`src/rtl/cos_result_fifo.sv`:
```
// Result buffer behind the cos(x) datapath: captures each final result with a
// wrapping sequence tag and hands it to the host through a valid/ready port.
module cos_result_fifo #(
  parameter int DEPTH = 4,
  parameter int DW    = 16,
  parameter int TW    = 4
) (
  input  logic                     i_clk,
  input  logic                     i_rst,
  input  logic                     i_done_cap,
  input  logic [DW-1:0]            i_cos_bus,
  output logic                     o_out_valid,
  input  logic                     i_out_ready,
  output logic [DW-1:0]            o_out_data,
  output logic [TW-1:0]            o_out_tag,
  output logic                     o_full,
  output logic                     o_empty,
  output logic [$clog2(DEPTH):0]   o_level,
  output logic                     o_drop_err,
  input  logic                     i_clr_err
);

  localparam int AW = $clog2(DEPTH);
  localparam int LW = AW + 1;
  localparam int EW = TW + DW;

  logic [EW-1:0] r_mem [DEPTH];
  logic [AW-1:0] r_rd_ptr;
  logic [AW-1:0] r_wr_ptr;
  logic [LW-1:0] r_level;
  logic [TW-1:0] r_tag_cnt;
  logic          r_drop_err;

  logic          w_pop;
  logic          w_push;
  logic          w_drop;
  logic [EW-1:0] w_head;

  // Status flags come only from registered occupancy, never from this cycle's handshake.
  assign o_empty     = (r_level == '0);
  assign o_full      = (r_level == LW'(DEPTH));
  assign o_out_valid = ~o_empty;
  assign o_level     = r_level;
  assign o_drop_err  = r_drop_err;

  // A full FIFO still accepts a capture when the head leaves in the same cycle.
  assign w_pop  = o_out_valid & i_out_ready;
  assign w_push = i_done_cap & (~o_full | w_pop);
  assign w_drop = i_done_cap & o_full & ~w_pop;

  assign w_head     = r_mem[r_rd_ptr];
  assign o_out_data = w_head[DW-1:0];
  assign o_out_tag  = w_head[EW-1:DW];

  // Storage is cleared on reset so the head reads as zero until the first capture.
  always_ff @(posedge i_clk) begin
    if (i_rst) begin
      for (int i = 0; i < DEPTH; i++) begin
        r_mem[i] <= '0;
      end
    end else if (w_push) begin
      r_mem[r_wr_ptr] <= {r_tag_cnt, i_cos_bus};
    end
  end

  always_ff @(posedge i_clk) begin
    if (i_rst) begin
      r_wr_ptr <= '0;
      r_rd_ptr <= '0;
    end else begin
      if (w_push) begin
        r_wr_ptr <= r_wr_ptr + AW'(1);
      end
      if (w_pop) begin
        r_rd_ptr <= r_rd_ptr + AW'(1);
      end
    end
  end

  always_ff @(posedge i_clk) begin
    if (i_rst) begin
      r_level <= '0;
    end else begin
      unique case ({w_push, w_pop})
        2'b10:   r_level <= r_level + LW'(1);
        2'b01:   r_level <= r_level - LW'(1);
        default: r_level <= r_level;
      endcase
    end
  end

  // Every capture strobe consumes a tag, so a dropped result shows up as a gap.
  always_ff @(posedge i_clk) begin
    if (i_rst) begin
      r_tag_cnt <= '0;
    end else if (i_done_cap) begin
      r_tag_cnt <= r_tag_cnt + TW'(1);
    end
  end

  always_ff @(posedge i_clk) begin
    if (i_rst) begin
      r_drop_err <= 1'b0;
    end else if (w_drop) begin
      r_drop_err <= 1'b1;
    end else if (i_clr_err) begin
      r_drop_err <= 1'b0;
    end
  end

endmodule

```
`config.mk`:
```
export PLATFORM = ihp-sg13g2
export DESIGN_NAME = cos_result_fifo
export DESIGN_NICKNAME = d
export VERILOG_FILES = /design/src/rtl/cos_result_fifo.sv
export SDC_FILE = /design/constraint.sdc
export NUM_CORES = 1
export LEC_CHECK = 0
export ABC_AREA = 1
export BUFFER_PORTS_ARGS = -buffer_cell sg13g2_buf_2
export CAP_MARGIN = 20
export CELL_PAD_IN_SITES_DETAIL_PLACEMENT = 1
export CELL_PAD_IN_SITES_GLOBAL_PLACEMENT = 2
export CORE_AREA = 30 30 182 185
export DETAILED_ROUTE_END_ITERATION = 12
export DIE_AREA = 0 0 212 215
export GPL_TIMING_DRIVEN = 0
export MAX_ROUTING_LAYER = Metal4
export PLACE_DENSITY_LB_ADDON = 0.1
export SLEW_MARGIN = 20
export SYNTH_ARGS = -nofsm -noshare
export SYNTH_HDL_FRONTEND = slang
export SYNTH_SLANG_ARGS = --single-unit
```
`constraint.sdc`:
```
create_clock -name i_clk -period 1.1 [get_ports i_clk]
set_input_delay 0.275 -clock i_clk [delete_from_list [all_inputs] [get_ports i_clk]]
set_output_delay 0.275 -clock i_clk [all_outputs]
set_load 0.01 [all_outputs]
```
`ihp-sg13g2_excerpts/config.mk`:
```
# From ihp-sg13g2/config.mk (excerpt)
# A value set with ?= is a default, which the design's own settings replace.
export DONT_USE_CELLS += \
sg13g2_lgcp_1 \
sg13g2_sighold \
sg13g2_slgcp_1 \
sg13g2_dfrbp_2
export MIN_ROUTING_LAYER    ?= Metal2
export MAX_ROUTING_LAYER    ?= Metal5
```
`ihp-sg13g2_excerpts/tech.lef`:
```
# From ihp-sg13g2/lef/sg13g2_tech.lef (excerpt)
LAYER Metal1
  TYPE ROUTING ;
  DIRECTION HORIZONTAL ;
  PITCH 0.42 ;
  WIDTH 0.16 ;
END Metal1
LAYER Metal2
  TYPE ROUTING ;
  DIRECTION VERTICAL ;
  PITCH 0.48 ;
  WIDTH 0.20 ;
END Metal2
LAYER Metal3
  TYPE ROUTING ;
  DIRECTION HORIZONTAL ;
  PITCH 0.42 ;
  WIDTH 0.20 ;
END Metal3
LAYER Metal4
  TYPE ROUTING ;
  DIRECTION VERTICAL ;
  PITCH 0.48 ;
  WIDTH 0.20 ;
END Metal4
LAYER Metal5
  TYPE ROUTING ;
  DIRECTION HORIZONTAL ;
  PITCH 0.42 ;
  WIDTH 0.20 ;
END Metal5
# From ihp-sg13g2/lef/sg13g2_stdcell.lef (excerpt)
SITE CoreSite
  CLASS CORE ;
  SIZE 0.48 BY 3.78 ;
END CoreSite
```
`ihp-sg13g2_excerpts/setRC.tcl`:
```
# From ihp-sg13g2/setRC.tcl (excerpt)
# Resistance in kohm and capacitance in pF, per um of wire. Final timing uses extracted values instead.
set_layer_rc -layer Metal2 -resistance 2.53519E-03 -capacitance 1.69121E-04
set_layer_rc -layer Metal3 -resistance 1.54329E-03 -capacitance 1.82832E-04
set_layer_rc -layer Metal4 -resistance 6.31424E-04 -capacitance 1.66454E-04
set_layer_rc -layer Metal5 -resistance 6.84051E-04 -capacitance 8.57431E-05
set_wire_rc -signal -resistance 2.07259E-03 -capacitance 1.73072E-04
set_wire_rc -clock -resistance 2.48603E-03 -capacitance 1.44812E-04
```
`ihp-sg13g2_excerpts/cells.lib`:
```
/* Parts of the Liberty data used for synthesis and timing (excerpt, values as in the source).
   Cells: for some kinds of gate, the type with the most total area after synthesis of run 1. Some
   cells of the worst setup path after layout of run 1 are included. Delay tables are given for some
   arcs of that path. Where several tables fit an arc's edges, the slowest sets its delay; tables
   that set no delay on this path are left out. Further tables are examples, with their first few
   index points only. Everything else is left out. */
/* ihp-sg13g2/lib/sg13g2_stdcell_typ_1p20V_25C.lib */
library (sg13g2_stdcell_typ_1p20V_25C) {
  delay_model : table_lookup;
  capacitive_load_unit (1,pf);
  leakage_power_unit : "1pW";
  time_unit : "1ns";
  voltage_unit : "1V";
  nom_temperature : 25;
  nom_voltage : 1.2;
  operating_conditions (sg13g2_stdcell_typ_1p20V_25C) {
    process : 1;
    temperature : 25;
    voltage : 1.2;
  }
  lu_table_template (TIMING_DELAY_7x7ds1) {
    variable_1 : input_net_transition;
    variable_2 : total_output_net_capacitance;
  }
  power_lut_template (passive_POWER_7x1ds1) {
    variable_1 : input_transition_time;
  }
  cell (sg13g2_a21oi_1) {
    area : 9.072;
    cell_leakage_power : 114.477;
    pin (Y) {
      direction : "output";
      function : "!((A1*A2)+B1)";
      max_capacitance : 0.3;
    }
    pin (A1) {
      direction : "input";
      capacitance : 0.00301392;
    }
    pin (A2) {
      direction : "input";
      capacitance : 0.00304949;
    }
    pin (B1) {
      direction : "input";
      capacitance : 0.00287829;
    }
  }
  cell (sg13g2_a22oi_1) {
    area : 10.8486;
    pin (Y) {
      direction : "output";
      function : "!((A1*A2)+(B1*B2))";
      max_capacitance : 0.3;
      timing () {
        related_pin : "A2";
        timing_sense : negative_unate;
        timing_type : combinational;
        when : "(A1 * B1)";
        cell_rise (TIMING_DELAY_7x7ds1) {
          index_1 ("0.0186, 0.0966, 0.174, 0.3294, 0.6408, 1.263, 2.5074");
          index_2 ("0.001, 0.0234, 0.039, 0.0648, 0.108, 0.18, 0.3");
          values ( \
            "0.0613914, 0.19217, 0.281642, 0.430346, 0.678371, 1.09188, 1.78201", \
            "0.0914372, 0.225951, 0.315976, 0.46448, 0.713476, 1.12657, 1.81727", \
            "0.110246, 0.254308, 0.345001, 0.493732, 0.742196, 1.15669, 1.84546", \
            "0.135567, 0.304329, 0.400462, 0.552075, 0.801306, 1.21529, 1.90483", \
            "0.166234, 0.383976, 0.495571, 0.660718, 0.918833, 1.33579, 2.02576", \
            "0.19977, 0.497113, 0.636707, 0.833165, 1.12242, 1.56313, 2.26241", \
            "0.24372, 0.647254, 0.836079, 1.09066, 1.4424, 1.95054, 2.70573" \
          );
        }
      }
    }
    pin (A1) {
      direction : "input";
      capacitance : 0.00310361;
    }
    pin (A2) {
      direction : "input";
      capacitance : 0.00309569;
    }
    pin (B1) {
      direction : "input";
      capacitance : 0.00303787;
    }
    pin (B2) {
      direction : "input";
      capacitance : 0.00301539;
    }
  }
  cell (sg13g2_dfrbpq_1) {
    area : 48.9888;
    cell_leakage_power : 510.516;
    pin (Q) {
      direction : "output";
      function : "IQ";
      max_capacitance : 0.3;
    }
    pin (CLK) {
      direction : "input";
      capacitance : 0.00276968;
      internal_power () {
        rise_power (passive_POWER_7x1ds1) {
          index_1 ("0.0186, 0.0966, 0.174");
          values ( \
            "0.0110468, 0.0106605, 0.0106869" \
          );
        }
      }
    }
    pin (D) {
      direction : "input";
      capacitance : 0.00141962;
    }
    pin (RESET_B) {
      direction : "input";
      capacitance : 0.00508666;
    }
    ff (IQ,IQN) {
      clear : "RESET_B'";
      clocked_on : "CLK";
      next_state : "D";
    }
  }
  cell (sg13g2_dfrbpq_2) {
    area : 50.8032;
    pin (Q) {
      direction : "output";
      function : "IQ";
      max_capacitance : 0.6;
      timing () {
        related_pin : "CLK";
        timing_sense : non_unate;
        timing_type : rising_edge;
        cell_rise (TIMING_DELAY_7x7ds1) {
          index_1 ("0.0186, 0.0966, 0.174, 0.3294, 0.6408, 1.263, 2.5074");
          index_2 ("0.001, 0.0468, 0.078, 0.1296, 0.216, 0.36, 0.6");
          values ( \
            "0.167479, 0.239245, 0.282804, 0.354412, 0.474129, 0.673521, 1.006", \
            "0.205028, 0.276785, 0.320311, 0.392013, 0.511729, 0.711206, 1.04357", \
            "0.230715, 0.302456, 0.345941, 0.417511, 0.537241, 0.736556, 1.0695", \
            "0.269105, 0.340814, 0.384362, 0.455974, 0.575667, 0.774967, 1.10725", \
            "0.3243, 0.396061, 0.439583, 0.511148, 0.630938, 0.830225, 1.16242", \
            "0.400433, 0.47233, 0.515871, 0.587529, 0.707205, 0.906748, 1.23883", \
            "0.502744, 0.575123, 0.618683, 0.690349, 0.810033, 1.00941, 1.34157" \
          );
        }
      }
    }
    pin (CLK) {
      direction : "input";
      capacitance : 0.00277906;
    }
    pin (D) {
      direction : "input";
      capacitance : 0.00142328;
    }
    pin (RESET_B) {
      direction : "input";
      capacitance : 0.00513072;
    }
    ff (IQ,IQN) {
      clear : "RESET_B'";
      clocked_on : "CLK";
      next_state : "D";
    }
  }
  cell (sg13g2_nand2_1) {
    area : 7.2576;
    cell_leakage_power : 81.2456;
    pin (Y) {
      direction : "output";
      function : "!(A*B)";
      max_capacitance : 0.3;
    }
    pin (A) {
      direction : "input";
      capacitance : 0.00288593;
    }
    pin (B) {
      direction : "input";
      capacitance : 0.00297812;
    }
  }
}
```
; Cells and area after synthesis of run 1, for the excerpt's cell types
[synth_cell_usage]
columns = lib_cell, count, total_area_um2
row1 = dfrbpq_1, 94, 4604.9
row2 = nand2_1, 175, 1270.1
row3 = a21oi_1, 46, 417.3
row4 = a22oi_1, 20, 217.0
row5 = types not in the excerpt (18), 235, 2053.9
row6 = all cells, 570, 8563.2

; Worst setup path after layout of run 1, arc by arc
; Extracted parasitics: loads include the wires, and delays are computed at the effective capacitance, not at the whole load.
[layout_launch]
kind = flip-flop to output port
launch_clock_arrival_ns = 0.2977
[layout_arcs]
columns = lib_cell, pins, edge_in_out, wire_delay_in_ns, input_slew_ns, output_load_pF, cell_delay_ns
row1 = dfrbpq_2, CLK to Q, rise to rise, 0.0000, 0.0290, 0.0596, 0.2614
row2 = buf_8, A to X, rise to rise, 0.0011, 0.1276, 0.0216, 0.1118
row3 = buf_8, A to X, rise to rise, 0.0002, 0.0290, 0.0705, 0.0873
row4 = a21oi_2, A2 to Y, rise to fall, 0.0007, 0.0470, 0.0077, 0.0657
row5 = a22oi_1, A2 to Y, fall to rise, 0.0001, 0.0500, 0.0100, 0.1266
row6 = buf_2, A to X, rise to rise, 0.0002, 0.1203, 0.0140, 0.1212
[layout_capture]
arrival_time_ns = 1.0740
t_required_ns = 0.8250
setup_slack_ns = -0.2490

==> out/qor.txt, run 1 <==
Critical path peak fanout - 8
Vias post-DR - 4493
Register area share after synthesis - 0.5378
Area growth syn-to-layout - 52.84%
Worst-path clk slew - 0.03 ns
Main area contributors after synthesis - dfrbpq_1, nand2_1, nand3_1
CP endpoint kind - primary output
Vias in the first global route - 4776
CTS max path bufs - 2
Fin Clk Skew - 0.002171 ns
Maximum VDD drop - 32190 uV
N_diodes - 0
DR iter-0 viols - 258
Share of cells above drive strength 1 - 0.3836
Outcome - finished with violations
Cells after Synth - 570
Detailed Place HPWL - 17240 um
Core Area - 0.02293 sq mm
Final-report hold violation count - 0
Max Cap Violations - 0
Max-fanout violation count - 1
Yosys warns - 1
Simple-Gate Fraction of Synth Area - 0.2456
H-tree depth - 4
Setup WS post-layout - -0.2490 ns
Multi-input logic area - 0.003636 sq mm
Final critical-path share of the clock period - 1.226
Critical setup path kind - flop to primary output
Minimum clock period - 1.349 ns
Total GRT Usage - 0.1022
Finished Core Util - 0.5707
CTS tree - built
CP delay by family, top - buffers and inverters
FF+latch area - 0.004614 sq mm
Initial antenna violation count - 0
CP bufs+invs - 3
Critical path's slowest cell - dfrbpq_2
RSZ-0062 raised after global routing - true
CP Data Required Time - 0.82 ns
Vias/cell - 5.595
Xor/xnor share of the synthesized area - 0.003390
F_max - 0.7413 GHz
Distinct cells, synth - 22
Final net count - 824
Area leader, netlist - dfrbpq_1
Die width - 212 um
Grt total ovfl - 0
Commonest non-fill, non-tap cells in the layout - nand2_2, tiehi, dfrbpq_1, nand2_1, buf_2
Clock Latency Late Sink - 0.30 ns
Final GP Congestion - 0.6283
Actual slew at the worst max-slew pin - 0.2548 ns
CTS sink cnt - 94
Drt first pass iters - 4
Drc violations - 0
Crit path largest cell delay - 0.26 ns
Syn Std Cell Area - 0.008564 sq mm
Place WS - -0.5929 ns
Worst Hold Class - primary input to flop
Initial core utilization - 0.3734
Final Max Slew Viols - 0
Post-DRT Antenna Nets - 0
Failing checks - fanout limit, setup timing
Largest net degree at the start of global routing - 17
Most common flop cell mapped by yosys - dfrbpq_1
FF+latch count, synth - 94
Leakage Power - 650.2 nW
Ports - 48
Well-Tap Cells - 0
Routed wire length - 26200 um
Setup-failing EPs final - 102
Total die area - 0.04558 sq mm
Post-synth top area share - 0.5378
Cell area power density - 771.5 mW/mm^2
CTS Buf Count - 17
Crit path cell chain - buf_8 > buf_8 > a21oi_2 > a22oi_1 > buf_2
Rel. slew slack - 0.8984
Post-synthesis mux area share - 0
Syn avg cell area - 15.02 sq um
Root buf cell - buf_8
# fillers - 1504
Compound-gate portion of the synthesized area - 0.1186
Main combinational cell family by area after synthesis - simple AND/OR/NAND/NOR gates
Rows - 40
Wire length of the first global-routing pass - 36550 um
Most frequent CP cell - buf_8
Worst EP arrival - 1.07 ns
Buffers added on ports - 46
Setup crit start kind - flop
Wirelength per Cell - 32.62 um
Die H - 215 um
==> power breakdown <==
| part | internal (mW) | switching [mW] |
|---|---|---|
| clock | 2.18 | 1.10 |
| combinational | 0.983 | 0.887 |
| sequential | 4.85 | 0.0874 |
==> synthesized netlist by cell type, types with 6 or more instances <==
cell type,n
nand2_1,175
dfrbpq_1,94
inv_1,57
nand3_1,48
a21oi_1,46
o21ai_1,42
a22oi_1,20
nor2b_1,20
buf_1,17
nor2_1,9
buf_8,8
buf_4,7
buf_2,6
nor3_1,6
==> path summary, 6_finish.rpt <==
check,start,endpoint,slack (ns),cells past startpoint
setup / recovery,flop,o_out_tag[2],-0.25,5
hold / removal,i_rst,o_level[1],0.11,2
setup reg to reg,o_level[0],r_mem[0][13],-0.19,11
hold reg to reg,r_mem[2][17],r_mem[2][17],0.29,2
==> cell type report <==
type / count / share of cell area
Sequential cell: 94 / 0.3525
Multi-Input combinational cell: 377 / 0.2778
Timing Repair Buffer: 126 / 0.1820
Clock buffer: 17 / 0.05725
Tie cell: 94 / 0.05212
Buffer: 33 / 0.05032
Inverter: 60 / 0.02717
Clock inverter: 2 / 0.0008317
==> timing repair <==
item,in CTS,in global routing
hold buffers,0,0
setup buffers,36,13
resized for setup,245,102
endpoints found under the setup margin,104,109
pin swaps,36,39
==> per-layer routing <==
metal	wire length, um	vias to the layer above	track usage
Metal1	-	2281	-
Metal2	14780	2137	0.1864
Metal3	10940	75	0.1162
Metal4	478	0	0
Metal5	0	-	-
==> logic make-up (layout without fill, tap and decap cells) <==
kind of cell | after synthesis | count (layout)
AO/OA/AOI/OAI | 108 | 108
flip-flops | 94 | 94
other | 1 | 94
AND/OR/NAND/NOR | 267 | 267
buffers and inverters | 98 | 238
XOR/XNOR | 2 | 2
==> sequential cells by signal, indices dropped and copies added (netlist names), named ones only <==
| register | count |
|---|---|
| r_wr_ptr | 2 |
| r_mem | 80 |
| o_level | 3 |
| r_tag_cnt | 4 |
| r_rd_ptr | 2 |
| o_drop_err | 1 |
==> metrics by stage <==
stage | hold slack (ns) | power, mW | cells | instance area (sq um) | TNS (ns)
floorplan | 0.2688 | 5.475 | 663 | 9239 | 0
global placement | 0.2797 | 5.873 | 709 | 9656 | -12.31
detailed placement | 0.2839 | 5.976 | 745 | 9918 | -44.11
CTS | 0.09894 | 9.873 | 795 | 12410 | -9.369
global route | 0.08914 | 10.41 | 803 | 13090 | -21.67
finish | 0.1145 | 10.10 | 803 | 13090 | -13.98
(Power assumes the default switching activity.)
==> inputs of run 2 (changes only) <==
--- a/config.mk
+++ b/config.mk
@@ -15,7 +15,7 @@
 export DIE_AREA = 0 0 212 215
 export GPL_TIMING_DRIVEN = 0
 export MAX_ROUTING_LAYER = Metal4
-export PLACE_DENSITY_LB_ADDON = 0.1
+export PLACE_DENSITY = 0.89
 export SLEW_MARGIN = 20
 export SYNTH_ARGS = -nofsm -noshare
 export SYNTH_HDL_FRONTEND = slang
==> constraint.sdc (replaced) <==
create_clock -name i_clk -period 1.1 [get_ports i_clk]
set_input_delay 0.275 -clock i_clk [delete_from_list [all_inputs] [get_ports i_clk]]
set_output_delay 0.275 -clock i_clk [all_outputs]
set_load 0.02 [all_outputs]
==> run 2 against run 1 <==
Against the previous run: the flow still finishes with violations (fanout limit, setup timing); setup slack worse by 0.080 ns; first-iteration DRC count increased by 29%; critical path depth did not move; global-route usage up 0.49 points; routed wire length is 8.7% higher.
==> out/qor.txt, run 2 (synthesis gave the netlist of run 1 again) <==
Ports - 48
Clk pwr share - 0.317
Vias post-DR - 4913
Metal2 WL - 15380 um
Clock Latency Late Sink - 0.30 ns
CTS sink cnt - 94
Rel. slew slack - 0.9281
Root buf cell - buf_8
Final GP Congestion - 0.6232
Critical setup path kind - flop to primary output
H-tree depth - 4
Cell area power density - 765.1 mW/mm^2
Wire length of the first global-routing pass - 38790 um
Crit path cell chain - buf_8 > buf_16 > a21oi_2 > a22oi_1 > buf_2
Outcome - finished with violations
Grt total ovfl - 0
Top reg by flops - r_mem
Vias/cell - 6.080
F_max - 0.6997 GHz
N_diodes - 0
Drt first pass iters - 4
Vias in the first global route - 4967
Metal3 Track Usage GR - 0.1113
Setup WS post-layout - -0.3291 ns
Final Max Slew Viols - 0
Drc violations - 0
Max-fanout violation count - 1
CTS tree - built
Well-Tap Cells - 0
CTS Hold Bufs - 0
Die width - 212 um
Total power - 10.28 mW
Final net count - 829
DR WL Metal4 - 2191 um
Critical path's slowest cell - dfrbpq_2
Wirelength per Cell - 35.25 um
Actual slew at the worst max-slew pin - 0.1804 ns
Maximum VDD drop - 15440 uV
Commonest non-fill, non-tap cells in the layout - nand2_2, tiehi, dfrbpq_1, nand2_1, buf_2
Metal4 Use GR - 0.003802
Setup crit start kind - flop
# fillers - 1445
Switching Share - 0.2110
Metal3 wire length - 10910 um
Finished Core Util - 0.5862
Worst-path clk slew - 0.03 ns
Area growth syn-to-layout - 56.97%
Core Area - 0.02293 sq mm
Initial core utilization - 0.3734
Worst EP arrival - 1.15 ns
Routed wire length - 28480 um
Seq pwr share - 0.482
Die H - 215 um
Total die area - 0.04558 sq mm
Worst Hold Class - primary input to flop
CP endpoint kind - primary output
Total GRT Usage - 0.1071
Share of cells above drive strength 1 - 0.3861
Buffers added on ports - 46
CTS Buf Count - 17
Rows - 40
RSZ-0062 raised after global routing - true
Final critical-path share of the clock period - 1.299
Internal power - 8.114 mW
Post-DRT Antenna Nets - 0
FF+latch area - 0.004614 sq mm
Worst hold slack - 0.1392 ns
Setup-failing EPs final - 102
Critical path peak fanout - 8
Final-report hold violation count - 0
Layer with the highest usage - Metal2
Leakage Power - 638.0 nW
Metal2 usage - 0.2050
Fin Clk Skew - 0.003430 ns
Commonest non-fill, non-tap cell in the layout - nand2_2
Max FFs per register - 80
Gate power share - 0.201
Largest net degree at the start of global routing - 17
Minimum clock period - 1.429 ns
Crit path largest cell delay - 0.27 ns
Detailed Place HPWL - 16840 um
CP Data Required Time - 0.82 ns
Max Cap Violations - 0
Net Sw Power - 2.171 mW
DR iter-0 viols - 332
Failing checks - fanout limit, setup timing
CTS max path bufs - 2
Initial antenna violation count - 0
Multi-input logic area - 0.003661 sq mm
-- run 2: stage by stage --
| step | cell area (sq um) | setup TNS, ns | instances | setup slack [ns] |
|---|---|---|---|---|
| final | 13440 | -16.01 | 808 | -0.3291 |
| after floorplan | 9239 | 0 | 663 | 0.06186 |
| after CTS | 12700 | -9.370 | 805 | -0.2781 |
| after detailed placement | 9918 | -40.06 | 745 | -0.5736 |
| after global placement | 9656 | -12.19 | 709 | -0.1612 |
| after global routing | 13440 | -25.11 | 808 | -0.3781 |
-- run 2: timing repair --
item	in CTS	in global routing
endpoints found under the hold margin	0	0
pin swaps	42	33
setup endpoints to repair	108	115
setup buffers	47	10
gates resized for setup	256	110
-- run 2: layout make-up --
| class | count | share of cell area |
|---|---|---|
| sequential | 94 | 0.3432 |
| inverter | 60 | 0.02794 |
| tie | 94 | 0.05075 |
| multi-input combinational | 377 | 0.2724 |
| timing repair buffer | 132 | 0.1876 |
| buffer | 32 | 0.06155 |
| clock buffer | 17 | 0.05574 |
| clock inverter | 2 | 0.0008098 |
-- run 2: final timing paths --
kind / startpoint / to / slack (ns) / cells after the start
worst max-delay path: flop / o_out_data[0] / -0.33 / 5
worst min-delay path: i_rst / flop / 0.14 / 2
worst max register to register: o_level[1] / r_mem[3][7] / -0.19 / 12
worst min register to register: r_mem[2][2] / r_mem[2][2] / 0.29 / 2
-- run 2: power groups by stage --
stage | logic, mW | clock network (mW) | registers (mW)
finish | 2.07 | 3.26 | 4.95
detailed placement | 1.05 | 0 | 4.96
CTS | 1.83 | 3.27 | 4.93
global route | 2.18 | 3.43 | 4.96
floorplan | 0.585 | 0 | 4.95
global placement | 0.961 | 0 | 4.95
-- run 2: per-layer routing --
layer | vias up | share of wire
Metal5 | - | 0
Metal4 | 0 | 0.077
Metal3 | 230 | 0.38
Metal2 | 2393 | 0.54
Metal1 | 2290 | -
-- run 2: worst max-delay path: cells and delay by family (launching register included) --
family / cells / cell delay [ns]
buffers and inverters: 3 / 0.35
flip-flops: 1 / 0.27
AO/OA/AOI/OAI: 2 / 0.23
==> inputs of run 3 (changes only) <==
--- a/config.mk
+++ b/config.mk
@@ -6,16 +6,17 @@
 export NUM_CORES = 1
 export LEC_CHECK = 0
 export ABC_AREA = 1
-export BUFFER_PORTS_ARGS = -buffer_cell sg13g2_buf_2
 export CAP_MARGIN = 20
 export CELL_PAD_IN_SITES_DETAIL_PLACEMENT = 1
 export CELL_PAD_IN_SITES_GLOBAL_PLACEMENT = 2
-export CORE_AREA = 30 30 182 185
+export CORE_AREA = 30 30 176 179
 export DETAILED_ROUTE_END_ITERATION = 12
-export DIE_AREA = 0 0 212 215
+export DIE_AREA = 0 0 206 209
+export DONT_BUFFER_PORTS = 1
 export GPL_TIMING_DRIVEN = 0
 export MAX_ROUTING_LAYER = Metal4
-export PLACE_DENSITY = 0.89
+export PLACE_DENSITY = 0.91
+export SKIP_LAST_GASP = 1
 export SLEW_MARGIN = 20
 export SYNTH_ARGS = -nofsm -noshare
 export SYNTH_HDL_FRONTEND = slang
==> run 3 against run 2 <==
Against the previous run: the run still ends with fanout limit, setup timing unresolved; cell area fell by 3.4%; count of clock-buffer cells in the layout stayed put; non-clock buffer count down 42; die area is 5.5% lower; clock skew rose by 0.013 ns; cell count is 5.2% lower; hold slack got worse by 0.078 ns; setup slack improved by 0.036 ns.
==> out/qor.txt, run 3 (synthesis gave the netlist of run 1 again) <==
Outcome - finished with violations
Failing checks - fanout limit, setup timing
Crit path largest cell delay - 0.25 ns
Cell area power density - 785.2 mW/mm^2
Critical setup path kind - flop to primary output
Worst EP arrival - 1.12 ns
Multi-input logic area - 0.003758 sq mm
Ports - 48
CTS Buf Count - 17
CP endpoint kind - primary output
CTS tree - built
Post-route cell area - 0.01299 sq mm
WHS Path Cells - 2
Vias in the first global route - 4818
Final Max Slew Viols - 0
RSZ-0062 raised after global routing - true
Setup WS post-layout - -0.2929 ns
Final GP Congestion - 0.6122
Final critical-path share of the clock period - 1.266
Maximum VDD drop - 41880 uV
Critical path's slowest cell - dfrbpq_2
Commonest non-fill, non-tap cells in the layout - nand2_2, tiehi, dfrbpq_1, nand2_1, buf_8
Worst-path clk slew - 0.03 ns
H-tree depth - 4
Max FFs per register - 80
F_max - 0.7179 GHz
Well-Tap Cells - 0
Setup crit start kind - flop
DR iter-0 viols - 400
N_diodes - 0
CP delay by family, top - compound AO/OA/AOI/OAI gates
Worst Hold Class - primary input to flop
Core Area - 0.02144 sq mm
Largest net degree at the start of global routing - 17
Crit path cell chain - buf_8 > buf_8 > buf_16 > a21oi_2 > a22oi_1
Wire length of the first global-routing pass - 39230 um
Critical path peak fanout - 8
Total GRT Usage - 0.1140
Detailed Place HPWL - 16780 um
Area after DPL - 0.009500 sq mm
Vias post-DR - 4937
CTS sink cnt - 94
Max Cap Violations - 0
Actual slew at the worst max-slew pin - 0.2947 ns
Max-fanout violation count - 1
Initial core utilization - 0.3994
Top reg by flops - r_mem
R2r worst-path depth - 13
Rel. slew slack - 0.8825
Rows - 39
Initial antenna violation count - 0
CP Data Required Time - 0.82 ns
Final-report hold violation count - 0
Metal4 Use GR - 0.005705
Setup-failing EPs final - 106
Metal3 Track Usage GR - 0.1181
Vias/cell - 6.445
Buffers added on ports - 0
Layer with the highest usage - Metal2
Area growth syn-to-layout - 51.69%
Drc violations - 0
Grt total ovfl - 0
FF+latch area - 0.004614 sq mm
Routed wire length - 31030 um
CP bufs+invs - 3
Leakage Power - 561.7 nW
Total die area - 0.04305 sq mm
Die H - 209 um
Root buf cell - buf_8
Clock Latency Late Sink - 0.31 ns
CTS max path bufs - 2
Final net count - 787
Share of cells above drive strength 1 - 0.3799
Metal2 usage - 0.2172
Post-DRT Antenna Nets - 0
Minimum clock period - 1.393 ns
Most frequent CP cell - buf_8
Drt first pass iters - 4
Commonest non-fill, non-tap cell in the layout - nand2_2
# fillers - 1353
CP Depth - 5
Die width - 206 um
Worst hold slack - 0.06084 ns
Fin Clk Skew - 0.01646 ns
Wirelength per Cell - 40.51 um
[run 3: cell count changes in the layout (fill, tap and decap cells not counted), sizes merged]
cell / previous run / this run
dlygate4sd3: 0 / 3
buf: 181 / 136
[run 3: through the flow]
step	worst slack [ns]	utilization	power (mW)	instances	TNS [ns]
floorplan	0.06186	-	5.534	663	0
global placement	-0.1613	0.4309	5.790	663	-10.17
detailed placement	-0.5677	0.4431	5.894	699	-40.59
CTS	-0.2717	0.5729	9.855	756	-15.09
global route	-0.4276	0.6059	10.47	766	-27.61
finish	-0.2929	0.6059	10.20	766	-20.22
[run 3: what timing repair did]
item | in CTS | in global routing
pin swaps | 40 | 50
setup buffers | 43 | 16
endpoints found under the setup margin | 115 | 113
gates resized for setup | 265 | 100
hold endpoints to repair | 0 | 3
hold buffers | 0 | 3
[run 3: where the power goes]
group	total [mW]	switching [mW]	internal, mW
clock network	3.30	1.12	2.19
registers	4.98	0.124	4.85
logic	1.92	0.973	0.946
[run 3: area by class of cell]
| type | count | share of cell area |
|---|---|---|
| tie | 94 | 0.05251 |
| clock inverter | 2 | 0.0008380 |
| timing repair buffer | 88 | 0.1577 |
| multi-input combinational | 377 | 0.2892 |
| inverter | 60 | 0.02919 |
| clock buffer | 17 | 0.05768 |
| buffer | 34 | 0.05768 |
| sequential | 94 | 0.3552 |
[run 3: worst paths after layout]
check	from	end	slack (ns)
max	flop	o_out_tag[1]	-0.29
min reg2reg	r_mem[0][8]	r_mem[0][8]	0.30
max reg2reg	o_level[1]	r_mem[1][9]	-0.29
min	i_cos_bus[5]	r_mem[2][5]	0.06
[run 3: worst reg2reg max path, delay by kind of cell (launching register included)]
kind                   cells  stage delay (ns)
AOI/OAI and AO/OA          1             0.08
and+or+nand+nor            6             0.44
buffers and inverters      6             0.47
DFF                        1             0.25
[run 3: metal layers]
layer / wire length, um / vias to the layer above
Metal4: 2547 / 0
Metal2: 16440 / 2453
Metal3: 12050 / 264
Metal1: - / 2220
Metal5: 0 / -
